$ cat src/rtl/crd_drop_pkg.sv
// Shared token encoding, FSM states and token classifiers for crd_drop_unit.
package crd_drop_pkg;

  localparam int TOKEN_W  = 17;
  localparam int CTRL_BIT = 16;
  localparam logic [TOKEN_W-1:0] DONE_TOKEN = 17'h10100;

  typedef logic [TOKEN_W-1:0] token_t;

  typedef enum logic [1:0] {
    GET_OUTER,
    SCAN_INNER,
    EMIT,
    WAIT_DONE
  } state_e;

  function automatic logic is_ctrl(input token_t t);
    return t[CTRL_BIT];
  endfunction

  function automatic logic is_done(input token_t t);
    return t == DONE_TOKEN;
  endfunction

  // Any control value other than done behaves as a stop token.
  function automatic logic is_stop(input token_t t);
    return t[CTRL_BIT] && (t != DONE_TOKEN);
  endfunction

endpackage

$ cat src/rtl/crd_drop_unit_stream_out_reg.sv
// One-entry registered output stage; reloads in the same cycle it drains for full throughput.
module stream_out_reg
  import crd_drop_pkg::*;
(
  input  logic   clk,
  input  logic   flush_i,
  input  logic   en_i,
  input  logic   gate_i,
  input  logic   load_i,
  input  token_t dat_i,
  output logic   can_load_o,
  output token_t dat_o,
  output logic   vld_o,
  input  logic   rdy_i
);

  logic   vld_q;
  token_t dat_q;
  logic   drain;

  assign drain      = en_i & vld_q & rdy_i;
  assign can_load_o = en_i & (~vld_q | rdy_i);

  always_ff @(posedge clk) begin
    if (flush_i) begin
      vld_q <= 1'b0;
      dat_q <= '0;
    end else if (load_i) begin
      vld_q <= 1'b1;
      dat_q <= dat_i;
    end else if (drain) begin
      vld_q <= 1'b0;
    end
  end

  assign vld_o = vld_q & gate_i;
  assign dat_o = dat_q;

endmodule

$ cat src/rtl/crd_drop_unit.sv
// Drops outer coordinates whose inner fiber holds only a stop token; inner stream passes through.
// Outputs are registered (1-cycle latency); an input is ready only when its target register can load.
module crd_drop_unit
  import crd_drop_pkg::*;
#(
  parameter int DATA_WIDTH = 16
) (
  input  logic                clk,
  input  logic                flush,
  input  logic                clk_en,
  input  logic                tile_en,
  input  logic [DATA_WIDTH:0] coord_in_outer,
  input  logic                coord_in_outer_valid,
  output logic                coord_in_outer_ready,
  input  logic [DATA_WIDTH:0] coord_in_inner,
  input  logic                coord_in_inner_valid,
  output logic                coord_in_inner_ready,
  output logic [DATA_WIDTH:0] coord_out_outer,
  output logic                coord_out_outer_valid,
  input  logic                coord_out_outer_ready,
  output logic [DATA_WIDTH:0] coord_out_inner,
  output logic                coord_out_inner_valid,
  input  logic                coord_out_inner_ready
);

  state_e state_q;
  token_t coord_q;
  logic   seen_q;
  logic   err_q;
  logic   err_d;

  logic   en;
  logic   ol_can;
  logic   il_can;
  logic   ol_load;
  logic   il_load;
  token_t ol_dat;
  logic   outer_rdy;
  logic   inner_rdy;
  logic   outer_fire;
  logic   inner_fire;

  assign en = clk_en & tile_en & ~flush;

  always_comb begin
    outer_rdy = 1'b0;
    inner_rdy = 1'b0;
    ol_load   = 1'b0;
    il_load   = 1'b0;
    ol_dat    = coord_in_outer;
    unique case (state_q)
      GET_OUTER: begin
        if (coord_in_outer_valid) begin
          if (is_stop(coord_in_outer)) begin
            outer_rdy = ol_can;
            ol_load   = ol_can;
          end else begin
            outer_rdy = en;
          end
        end
      end
      SCAN_INNER: begin
        if (coord_in_inner_valid && !is_done(coord_in_inner)) begin
          inner_rdy = il_can;
          il_load   = il_can;
        end
      end
      EMIT: begin
        ol_dat  = coord_q;
        ol_load = seen_q & ol_can;
      end
      WAIT_DONE: begin
        if (coord_in_inner_valid) begin
          // Done is broadcast to both outputs, so it needs both registers free.
          if (is_done(coord_in_inner)) begin
            inner_rdy = il_can & ol_can;
            ol_load   = il_can & ol_can;
            il_load   = il_can & ol_can;
            ol_dat    = DONE_TOKEN;
          end else begin
            inner_rdy = il_can;
            il_load   = il_can;
          end
        end
      end
      default: ;
    endcase
  end

  assign outer_fire = coord_in_outer_valid & outer_rdy;
  assign inner_fire = coord_in_inner_valid & inner_rdy;

  assign err_d = err_q | (en && (state_q == SCAN_INNER) && coord_in_inner_valid
                          && is_done(coord_in_inner));

  assign coord_in_outer_ready = outer_rdy;
  assign coord_in_inner_ready = inner_rdy;

  always_ff @(posedge clk) begin
    if (flush) begin
      state_q <= GET_OUTER;
      coord_q <= '0;
      seen_q  <= 1'b0;
      err_q   <= 1'b0;
    end else if (en) begin
      err_q <= err_d;
      unique case (state_q)
        GET_OUTER: begin
          if (outer_fire) begin
            if (!is_ctrl(coord_in_outer)) begin
              coord_q <= coord_in_outer;
              seen_q  <= 1'b0;
              state_q <= SCAN_INNER;
            end else if (is_done(coord_in_outer)) begin
              state_q <= WAIT_DONE;
            end
          end
        end
        SCAN_INNER: begin
          if (inner_fire) begin
            if (is_ctrl(coord_in_inner)) begin
              state_q <= EMIT;
            end else begin
              seen_q <= 1'b1;
            end
          end else if (coord_in_inner_valid && is_done(coord_in_inner)) begin
            // Done inside a fiber: leave it at the head for WAIT_DONE to forward.
            state_q <= WAIT_DONE;
          end
        end
        EMIT: begin
          if (!seen_q || ol_can) begin
            state_q <= GET_OUTER;
          end
        end
        WAIT_DONE: begin
          if (inner_fire && is_done(coord_in_inner)) begin
            state_q <= GET_OUTER;
          end
        end
        default: state_q <= GET_OUTER;
      endcase
    end
  end

  stream_out_reg u_outer_reg (
    .clk        (clk),
    .flush_i    (flush),
    .en_i       (en),
    .gate_i     (tile_en),
    .load_i     (ol_load),
    .dat_i      (ol_dat),
    .can_load_o (ol_can),
    .dat_o      (coord_out_outer),
    .vld_o      (coord_out_outer_valid),
    .rdy_i      (coord_out_outer_ready)
  );

  stream_out_reg u_inner_reg (
    .clk        (clk),
    .flush_i    (flush),
    .en_i       (en),
    .gate_i     (tile_en),
    .load_i     (il_load),
    .dat_i      (coord_in_inner),
    .can_load_o (il_can),
    .dat_o      (coord_out_inner),
    .vld_o      (coord_out_inner_valid),
    .rdy_i      (coord_out_inner_ready)
  );

endmodule

$ cat config.mk
export PLATFORM = asap7
export DESIGN_NAME = crd_drop_unit
export DESIGN_NICKNAME = d
export VERILOG_FILES = /design/src/rtl/crd_drop_pkg.sv /design/src/rtl/crd_drop_unit_stream_out_reg.sv /design/src/rtl/crd_drop_unit.sv
export SDC_FILE = /design/constraint.sdc
export NUM_CORES = 1
export LEC_CHECK = 0
export BUFFER_PORTS_ARGS = -buffer_cell BUFx3_ASAP7_75t_R
export CELL_PAD_IN_SITES_DETAIL_PLACEMENT = 0
export CELL_PAD_IN_SITES_GLOBAL_PLACEMENT = 1
export CORE_MARGIN = 1
export CORE_UTILIZATION = 25
export CORNER = WC
export CTS_CLUSTER_SIZE = 40
export DETAILED_ROUTE_END_ITERATION = 7
export GPL_TIMING_DRIVEN = 0
export PLACE_DENSITY = 0.51
export SLEW_MARGIN = 20
export SYNTH_ARGS = -nofsm -noshare
export SYNTH_HDL_FRONTEND = slang
export SYNTH_SLANG_ARGS = --single-unit
$ cat constraint.sdc
# times in ps, capacitances in fF
create_clock -name clk -period 590 [get_ports clk]
set_clock_uncertainty 5 [all_clocks]
set_input_delay 29.5 -clock clk [delete_from_list [all_inputs] [get_ports clk]]
set_output_delay 29.5 -clock clk [all_outputs]
set_load 2 [all_outputs]
Word level (Yosys, flattened, before mapping). Cells that the tools add are included.

Bits in registers: 55. Output and inout port bits: 38.

Eq/ne operators: 15. Mux-type cells: 33. Bitwise logic cells: 20. Reductions and logical operators: 14.

Operators with widths (count): 17-bit equality test, second input constant (2); 17-bit two-way mux (2); 17-bit one-hot mux with 2 select lines (1); 1-bit two-way mux (18); 17-bit inequality test, second input constant (1); 2-bit two-way mux (8); 1-bit AND (14); 2-bit inequality test, second input constant (6); 2-bit one-hot mux with 4 select lines (1); 7-bit AND reduction (1); 3-bit inequality test, second input constant (2); 6-bit AND reduction (1); 2-bit nonzero test (3); 2-bit equality test, second input constant (2); 1-bit logical AND (4); 1-bit inverter (4); 1-bit one-hot mux with 2 select lines (2); 4-bit AND reduction (1); 3-bit by 2-bit inequality test with 1-bit output, second input constant (1); 1-bit one-hot mux with 3 select lines (1); 2-bit by 1-bit equality test with 1-bit output, second input constant (1); 1-bit zero test (2); 2-bit zero test (1); 1-bit OR (2); 1-bit logical OR (1).

Logic depth before layout (Yosys ltp). Gate-level depths: netlist of the first run.

Depth after elaboration: 11. Mapped depth: 9.

Cells and area by module. From an unflattened synthesis of the first run, not the netlist that was laid out.

Cell total of the unflattened synthesis: 392. Area total of the unflattened synthesis: 46.904 um^2.

By module, submodules not included: stream_out_reg (times used 2, cells each 98, area an instance 12.743 um^2, seq. area each 5.249 um^2); crd_drop_unit (times used 1, cells each 196, area an instance 21.418 um^2, seq. area each 5.540 um^2).

Worst setup path before layout of the first run. No wires, ideal clock.

Kind: reg2reg. From: register state_q[0]. To: register u_inner_reg.dat_q[10] (netlist: u_inner_reg.dat_o[10]). Data arrival time: 455.8 ps. Required time: 557.4 ps. Path slack: 101.7 ps. Cell stages (with the launch flop): 9. Buffers on the path: 2. Period minus slack after synthesis: 488.3 ps. Cells stage by stage: DFFHQNx1 -> INVx1 -> AND5x1 -> AND5x1 -> NOR2x1 -> INVx2 -> BUFx3 -> OA211x2 -> BUFx2.

Longest elaborated chain between the ends: 2. Elaborated cells on any way between the ends: 3. Classes of those cells: eq/ne: 2; mux: 1.

Ends and longest elaborated chain: start: declaration (line crd_drop_unit.sv:26) `state_e state_q;`; start signal: assignment (line crd_drop_unit.sv:101) `state_q <= GET_OUTER;`; start signal: assignment (line crd_drop_unit.sv:113) `state_q <= SCAN_INNER;`; start signal: assignment (line crd_drop_unit.sv:115) `state_q <= WAIT_DONE;`; 2-bit equality test / 2-bit by 1-bit equality test with 1-bit output (equally long branches); 1-bit one-hot mux with 2 select lines *; via coord_in_inner_ready (line crd_drop_unit.sv:17) `output logic coord_in_inner_ready,`; end signal: assignment (line crd_drop_unit_stream_out_reg.sv:30) `dat_q <= dat_i;`; end: declaration (line crd_drop_unit_stream_out_reg.sv:18) `token_t dat_q;`.

The timed path passes the listed nets; every way through them passes the cells marked *. A chain may end at the register's enable or synchronous reset.

Worst setup path after layout of the first run.
From: register u_inner_reg.vld_q. To: output coord_in_inner_ready.

Longest elaborated chain between the ends: 7. Elaborated cells on any way between the ends: 8. Classes of those cells: mux: 4; bitwise: 4.

Ends and longest elaborated chain: start: declaration (line crd_drop_unit_stream_out_reg.sv:17) `logic vld_q;`; start signal: assignment (line crd_drop_unit_stream_out_reg.sv:26) `vld_q <= 1'b0;`; start signal: assignment (line crd_drop_unit_stream_out_reg.sv:29) `vld_q <= 1'b1;`; start signal: assignment (line crd_drop_unit_stream_out_reg.sv:32) `vld_q <= 1'b0;`; 1-bit inverter * (line crd_drop_unit_stream_out_reg.sv:22) `assign can_load_o = en_i & (~vld_q | rdy_i);`; 1-bit OR * (line crd_drop_unit_stream_out_reg.sv:22); 1-bit AND * (line crd_drop_unit_stream_out_reg.sv:22); 1-bit AND (line crd_drop_unit.sv:76) `inner_rdy = il_can & ol_can;`; 1-bit two-way mux (line crd_drop_unit.sv:75) `if (is_done(coord_in_inner)) begin`; 1-bit two-way mux (line crd_drop_unit.sv:73) `if (coord_in_inner_valid) begin`; 1-bit one-hot mux with 2 select lines * (line crd_drop_unit.sv:51) `unique case (state_q)`; end: declaration (line crd_drop_unit.sv:17).

Mark *: on every way between the ends. The rest lies on a longest branch, timed or not.

==> results.yml, run 1 <==
placed_design:
  dp_hpwl_um: 901
  numPortBuffers: 78
  gp_congestion: 0.539
worst_setup_path:
  crit_buf_inv: 3
  cp.arrival_ps: 521
  max_stage_delay_ps: 101
  endpoint_kind: "output port"
  reg2reg_from: "state_q[0]"
  cp-startpoint: "u_inner_reg.vld_q"
  path_class: "reg2out"
  crit_fanout: 10
  crit_slowest_cell: "DFFHQNx1"
  cp-start-kind: "flop"
  crit_chain: "OA21x2 -> AND5x1 -> AND5x1 -> NOR2x1 -> INVx2 -> BUFx3 -> BUFx3"
  crit_family: "simple AND/OR/NAND/NOR gates"
  required_ps: 556
grt:
  grt_start_max_net_pins: 17
  grt_pass1_wl_um: 1900
  grt_usage_pct: 6.25
  overflow: 0
  grt_pass1_vias: 3678
yosys:
  seq_area_frac_synth_pct: 35.0
  synth_fp_nets: 413
  synth_area_leaders: "DFFHQNx1, OA211x2, BUFx2"
  synth_seq_cells: 55
  ys_warn_count: 1
  synth_area_leader_cell: "DFFHQNx1"
  syn_area_per_cell_um2: 0.123
  async_flop_share_pct: 0
  synthFlopType: "DFFHQNx1"
  syn-instance-count: 371
  synth_most_common_cell: "DFFHQNx1"
  synth_cell_types: 31
  synth_commonest_cells: "DFFHQNx1, BUFx2, INVx1"
  netlist_area_um2: 45.8
  synth_top_area_share_pct: 35.0
drt:
  drc_errors: 0
  vias_per_cell: 6.24
  ant_nets: 0
  drtIter0Drc: 25
  drt_pre_antenna_iters: 3
  totalWireLength_um: 1230
  wl_per_cell_um: 2.07
  vias: 3709
floorplanning:
  start_util_pct: 25.6
  die_x_um: 15.5
  rows: 49
  num_io_pins: 80
  die_height_um: 15.5
  design.die.area_um2: 241
  core_um2: 179
outcome:
  status: "completed"
clock_tree:
  clock_path_buffers: 2
  cts.sinks: 55
  cts_tree: "done"
  root_buffer: "BUFx4"
  cts.htree.levels: 2
  clkTransAtPathRegs_ps: 47
  cts_inserted_buffers: 5
  clock_latency_ps: 88
layout:
  area_growth_pct: 29.4
  regArea_um2: 16.0
  nets: 537
  multi_input_area_um2: 22.8
  fillers: 911
  diodes: 0
  fin_util_pct: 33.2
  layout-drive-gt1-share_pct: 51.4
timing:
  max_freq_ghz: 1.80
  slew_viol_final: 0
  slew_headroom_pct: 67.2
  period_minus_slack_ps: 555
  finalHoldViolCount: 0
  fin_tns_setup_ps: 0
  period_share_pct: 94.1
  tightest_slew_ps: 105
  setup_viol: 0
  rsz0062_at_grt: "false"
min_path:
  hp-class: "in2reg"
  min-delay-start: "coord_in_outer[1]"
power_and_ir_drop:
  peakVddDrop_v: 0.00101
  power.density_nw_per_um2: 2750
  leakagePower_nw: 900
run:
  cap_violations: 0
[worst paths after layout]
kind	end	cells after the start	slack, ps
setup / recovery	coord_in_inner_ready	7	35
hold / removal	u_outer_reg.dat_o[1]	4	3
hold reg to reg	u_outer_reg.dat_o[4]	1	81
setup reg to reg	u_inner_reg.dat_o[13]	8	90
[area by class of cell]
type	instances	area share, %
well taps	98	4.82
repair buffers	117	16.3
flip-flops and latches	55	27.1
multi-input cells	210	38.6
clock inverters	1	0.123
inverters	49	3.72
plain buffers	57	8.00
clock buffers	7	1.40
[tightest hold or removal path: stages]
cell,delay (ps)
BUFx2,23
BUFx3,28
NAND2x1,19
AOI221x1,22
[metrics by stage]
step	setup WS (ps)	hold slack, ps	cells	total power [mW]	cell area, um^2
detailed placement	37.0	71.2	547	0.114	55.5
floorplan	102	44.9	371	0.104	45.8
CTS	0.629	0.308	589	0.165	58.9
finish	34.6	3.08	594	0.163	59.3
global placement	34.0	69.8	547	0.114	55.5
global route	15.8	0.787	594	0.168	59.3
[cell families after synthesis]
logic type | after synthesis | share of synthesized area [%]
AO/OA/AOI/OAI | 105 | 28.3
buffers and inverters | 106 | 15.1
AND/OR/NAND/NOR | 105 | 21.6
flip-flops | 55 | 35.0
[routing by layer]
metal	global-route usage, %	wire length [um]
M2	14.5	541
M3	11.9	556
M4	2.25	84
M5	1.97	48
M6	0	0
M7	0	0
[sequential cells by signal, indices dropped and copies added, names as in the netlist]
register,count
seen_q,1
u_inner_reg.dat_o,17
state_q,2
u_outer_reg.dat_o,17
u_inner_reg.vld_q,1
u_outer_reg.vld_q,1
coord_q,16
[power by group]
group / leakage, nW / switching (mW) / internal (mW)
clock network: 15.4 / 0.0294 / 0.0206
registers: 139 / 0.000798 / 0.0880
logic: 745 / 0.0106 / 0.0123
total: 900 / 0.0408 / 0.121
[timing repair]
item,in CTS,in global routing
gates resized for setup,2,0
hold buffers,34,1
endpoints found under the hold margin,22,1
setup buffers,0,4
endpoints found under the setup margin,1,1
pin swaps,0,1
[cells in the final DEF (no fill, tap or decap), types with 2 or more instances in the layout]
master	n
AOI21x1	3
AND5x1	3
AND4x1	3
BUFx4	5
BUFx3	82
OR4x1	13
AND3x1	5
AOI221x1	14
INVx1	46
INVx3	2
NOR3x1	2
OR5x1	4
BUFx6f	2
BUFx12f	2
OR2x2	4
INVx2	2
AND2x2	5
DFFHQNx1	55
OR3x1	21
NAND2x1	34
OAI21x1	6
OA211x2	37
NOR2x1	9
OA21x2	21
BUFx2	88
AO21x1	19
Power figures use the tool's default switching activity.
==> inputs of run 2 (changes only) <==
==> constraint.sdc (replaced) <==
# times in ps, capacitances in fF
create_clock -name clk -period 515 [get_ports clk]
set_clock_uncertainty 5 [all_clocks]
set_input_delay 25.75 -clock clk [delete_from_list [all_inputs] [get_ports clk]]
set_output_delay 25.75 -clock clk [all_outputs]
set_load 2 [all_outputs]
==> results.yml, run 2 (synthesis results as in run 1) <==
grt:
  grt_pass1_wl_um: 1930
  grt_pass1_vias: 3737
  overflow: 0
  grt_start_max_net_pins: 17
  grt_usage_pct: 6.34
timing:
  period_share_pct: 96.8
  slew_viol_final: 0
  max_freq_ghz: 2.01
  tightest_slew_ps: 106
  holdWs_ps: 8.36
  period_minus_slack_ps: 498
  slew_headroom_pct: 66.9
  finalHoldViolCount: 0
  setup_viol: 0
drt:
  drt_pre_antenna_iters: 2
  drtIter0Drc: 29
  wl_per_cell_um: 2.09
  routed-wl-m4_um: 88
  drc_errors: 0
  totalWireLength_um: 1250
  vias_per_cell: 6.33
  vias: 3798
  ant_nets: 0
  routed-wl-m3_um: 560
  wl_m2_um: 556
layout:
  fin_util_pct: 33.7
  layout-drive-gt1-share_pct: 52.6
  regArea_um2: 16.0
  layout_commonest_cell: "BUFx2"
  multi_input_area_um2: 23.3
  diodes: 0
  layout.cells.non_filler: 600
  design_area_um2: 60.2
  layout_common_cells: "BUFx2, BUFx3, DFFHQNx1, INVx1, OA211x2"
  area_growth_pct: 31.4
  fillers: 913
  nets: 543
power_and_ir_drop:
  swShare_pct: 25.2
  p_clk_share_pct: 30.7
  power_frac_comb_pct: 14.7
  seq_power_share_pct: 54.5
  leakagePower_nw: 912
  p_sw_mw: 0.0471
  peakVddDrop_v: 0.00116
  p_int_mw: 0.139
  power.density_nw_per_um2: 3110
clock_tree:
  clkTransAtPathRegs_ps: 46
  cts.htree.levels: 2
  clock_path_buffers: 2
  cts_tree: "done"
  cts.sinks: 55
  clock_latency_ps: 88
  cts_inserted_buffers: 5
  root_buffer: "BUFx4"
worst_setup_path:
  crit_chain: "OA21x2 -> AND5x2 -> AND5x2 -> NOR2x2 -> INVx2 -> BUFx4f -> BUFx3"
  endpoint_kind: "output port"
  cp-start-kind: "flop"
  crit_path_frequent_cell: "AND5x2"
  crit_slowest_cell: "DFFHQNx1"
  path_class: "reg2out"
  crit_buf_inv: 3
  cp.arrival_ps: 468
  crit_family: "simple AND/OR/NAND/NOR gates"
  max_stage_delay_ps: 91
  required_ps: 484
  crit_fanout: 10
floorplanning:
  start_util_pct: 25.6
  rows: 49
  core_um2: 179
  die_x_um: 15.5
  num_io_pins: 80
  die_height_um: 15.5
  design.die.area_um2: 241
placed_design:
  dp_hpwl_um: 901
  dp_cells: 547
  postPlaceCellArea_um2: 55.5
  gp_congestion: 0.539
  numPortBuffers: 78
run:
  cap_violations: 0
outcome:
  status: "completed"
min_path:
  hp-class: "in2reg"
## run 2: cell types whose count changed in the layout (fill, tap and decap cells not counted), sizes merged
cell  change
BUF       +6
## run 2: tightest hold or removal path: cells and delay by family
kind | cells | cell delay, ps
and+or+nand+nor | 1 | 34
buffers and inverters | 2 | 52
AOI/OAI and AO/OA | 1 | 13
## run 2: timing repair
item / 4_1_cts / 5_1_grt
hold endpoints to repair: 24 / 1
pin swaps: 1 / 1
hold buffers: 38 / 1
resized for setup: 5 / 2
setup buffers: 4 / 2
setup endpoints to repair: 18 / 11
## run 2: power groups by stage
stage,clock [mW],combinational (mW),sequential (mW)
2_1_floorplan,0,0.0126,0.106
3_3_place_gp,0,0.0237,0.106
3_5_place_dp,0,0.0236,0.106
4_1_cts,0.0596,0.0276,0.102
5_1_grt,0.0621,0.0291,0.102
6_report,0.0574,0.0276,0.102
## run 2: area by class of cell
type	instances	area share (%)
buffer	57	7.95
clock buffer	7	1.38
clock inverter	1	0.121
inverter	49	3.66
multi-input combinational	210	38.7
sequential	55	26.7
tap	98	4.75
timing repair buffer	123	16.8
## run 2: worst paths after layout
check	start	endpoint	slack, ps	depth (start not counted)
hold reg to reg	u_outer_reg.dat_o[4]	u_outer_reg.dat_o[4]	81	1
setup reg to reg	state_q[0]	u_inner_reg.dat_o[13]	18	9
hold / removal	flush	state_q[0]	8	4
setup / recovery	u_inner_reg.vld_q	coord_in_inner_ready	17	7
## run 2: per-stage QoR
stage          worst slack (ps)  total power, mW  setup TNS (ps)
6_report                   16.7            0.187               0
5_1_grt                  -0.606            0.193           -1.01
4_1_cts                   -1.14            0.189           -1.14
3_5_place_dp              -38.0            0.130            -340
3_3_place_gp              -41.0            0.130            -374
2_1_floorplan              26.7            0.119               0
## run 2: metal layers
metal  GRT usage [%]  vias to the layer above
M7                 0                        -
M6                 0                        2
M5              1.97                        2
M4              2.25                       40
M3              11.9                      171
M2              14.8                     2059
M1                 -                     1524
==> inputs of run 3 (changes only) <==
--- a/config.mk
+++ b/config.mk
@@ -5,6 +5,7 @@
 export SDC_FILE = /design/constraint.sdc
 export NUM_CORES = 1
 export LEC_CHECK = 0
+export ABC_AREA = 1
 export BUFFER_PORTS_ARGS = -buffer_cell BUFx3_ASAP7_75t_R
 export CELL_PAD_IN_SITES_DETAIL_PLACEMENT = 0
 export CELL_PAD_IN_SITES_GLOBAL_PLACEMENT = 1
==> results.yml, run 3 <==
min_path:
  min-delay-start: "coord_in_outer[5]"
  hp-class: "in2reg"
layout:
  design_area_um2: 63.1
  area_growth_pct: 29.1
  nets: 588
  diodes: 0
  layout-drive-gt1-share_pct: 40.4
  layout_common_cells: "BUFx3, INVx1, BUFx2, DFFHQNx1, NOR2x1"
  layout_commonest_cell: "BUFx3"
  fin_util_pct: 32.9
  layout.cells.non_filler: 649
yosys:
  synth_comb_area_leader: "simple AND/OR/NAND/NOR gates"
  syn_area_per_cell_um2: 0.117
  synth-simple-area-share_pct: 29.6
  netlist_area_um2: 48.9
  seq_area_frac_synth_pct: 32.8
  synth_top_area_share_pct: 32.8
  synth_commonest_cells: "INVx1, DFFHQNx1, NOR2x1"
  syn-instance-count: 417
  async_flop_share_pct: 0
  synth-xor-area-share_pct: 0
  synth_area_leader_cell: "DFFHQNx1"
  synth_fp_nets: 459
  synth_area_leaders: "DFFHQNx1, NOR2x1, OA21x2"
  synthFlopType: "DFFHQNx1"
  synth_cell_types: 27
  synth_compound_area_share_pct: 25.2
  synth_most_common_cell: "INVx1"
  synth_seq_cells: 55
  ys_warn_count: 1
  synth_fa_ha_area_share_pct: 0
placed_design:
  numPortBuffers: 77
  dp_hpwl_um: 892
  postPlaceCellArea_um2: 58.6
  dp_slack_ps: 47.0
  dp_cells: 596
  gp_congestion: 0.543
worst_setup_path:
  crit_slowest_cell: "DFFHQNx1"
  rrSetupSlack_ps: 32
  crit_family: "buffers and inverters"
  endpoint_kind: "output port"
  crit_buf_inv: 5
  crit_fanout: 10
  cp.arrival_ps: 456
  crit_chain: "BUFx4f -> NOR2x2 -> AND4x2 -> INVx3 -> OAI21x1 -> BUFx6f -> BUFx4f -> BUFx3"
  reg2reg_from: "state_q[1]"
  path_class: "reg2out"
  crit_path_frequent_cell: "BUFx4f"
  cp-startpoint: "state_q[0]"
  required_ps: 484
  cp-start-kind: "flop"
  max_stage_delay_ps: 86
clock_tree:
  cts.sinks: 55
  clock_path_buffers: 2
  cts_inserted_buffers: 5
  clkTransAtPathRegs_ps: 54
  cts.htree.levels: 2
  root_buffer: "BUFx4"
  cts_tree: "done"
  clock_latency_ps: 91
grt:
  grt_start_max_net_pins: 19
  overflow: 0
  grt_pass1_vias: 3749
  grt_pass1_wl_um: 1850
  grt_usage_pct: 5.67
drt:
  drtIter0Drc: 31
  drc_errors: 0
  vias: 3706
  totalWireLength_um: 1150
  wl_per_cell_um: 1.77
  vias_per_cell: 5.71
  drt_pre_antenna_iters: 2
  ant_nets: 0
timing:
  finalHoldViolCount: 0
  period_minus_slack_ps: 487
  fin_tns_setup_ps: 0
  slew_viol_final: 0
  tightest_slew_ps: 173
  period_share_pct: 94.6
  slew_headroom_pct: 45.8
  max_freq_ghz: 2.05
  setup_viol: 0
  holdWs_ps: 7.79
  fin_ws_ps: 28.0
  rsz0062_at_grt: "false"
outcome:
  status: "completed"
power_and_ir_drop:
  leakagePower_nw: 905
  power.density_nw_per_um2: 3210
  peakVddDrop_v: 0.000973
  p_total_mw: 0.203
floorplanning:
  num_io_pins: 80
  rows: 51
  die_x_um: 16.0
  design.die.area_um2: 255
  die_height_um: 16.0
  core_um2: 192
  start_util_pct: 25.5
run:
  cap_violations: 0
[run 3: changes by cell type in the layout (fill, tap and decap cells not counted), moves of 15 or more]
cell and delta:
OAI21x1 +20, NOR2x1 +43, OAI22x1 +15, BUFx2 -37
INVx1 +27, OA211x2 -36
[run 3: path summary, 6_finish.rpt]
path / to / depth (start not counted)
max: coord_in_inner_ready / 8
min: u_outer_reg.dat_o[5] / 6
max reg2reg: u_outer_reg.dat_o[1] / 7
min reg2reg: u_outer_reg.dat_o[8] / 1
[run 3: kinds of logic after synthesis]
kind of cell | after synthesis
simple gates | 148
compound gates | 112
buf+inv | 102
flops | 55
[run 3: timing repair]
action                                  4_1_cts  5_1_grt
hold buffers                                 39        1
endpoints found under the hold margin        49        1
endpoints found under the setup margin        1        1
setup buffers                                 3        2
gates resized for setup                       2        1
pin swaps                                     1        0
[run 3: layer usage]
layer  track usage (%)  vias to the layer above  wire length, um
M1                   -                     1586                -
M2                12.2                     1950              475
M3                11.4                      128              559
M4                2.25                       42               71
M5                1.79                        0               44
M6                   0                        0                0
M7                   0                        -                0
[run 3: report_power, final]
| group | leakage [nW] | total (mW) | internal [mW] | switching, mW |
|---|---|---|---|---|
| Clock | 21.7 | 0.0667 | 0.0312 | 0.0355 |
| Combinational | 744 | 0.0341 | 0.0168 | 0.0166 |
| Sequential | 139 | 0.102 | 0.101 | 0.000974 |
| Total | 905 | 0.203 | 0.149 | 0.0530 |
[run 3: layout make-up]
class	count	area, um^2
Clock buffer	6	0.948
Inverter	77	3.47
Timing Repair Buffer	122	10.0
Fill cell	1010	129
Tap cell	102	2.97
Multi-Input combinational cell	260	26.8
Buffer	25	2.62
Sequential cell	55	16.0
Clock inverter	2	0.204
[run 3: worst min-delay path: stages]
cell	delay, ps
BUFx2	23
BUFx3	28
INVx1	14
OAI22x1	13
NOR2x1	14
NOR2x1	16
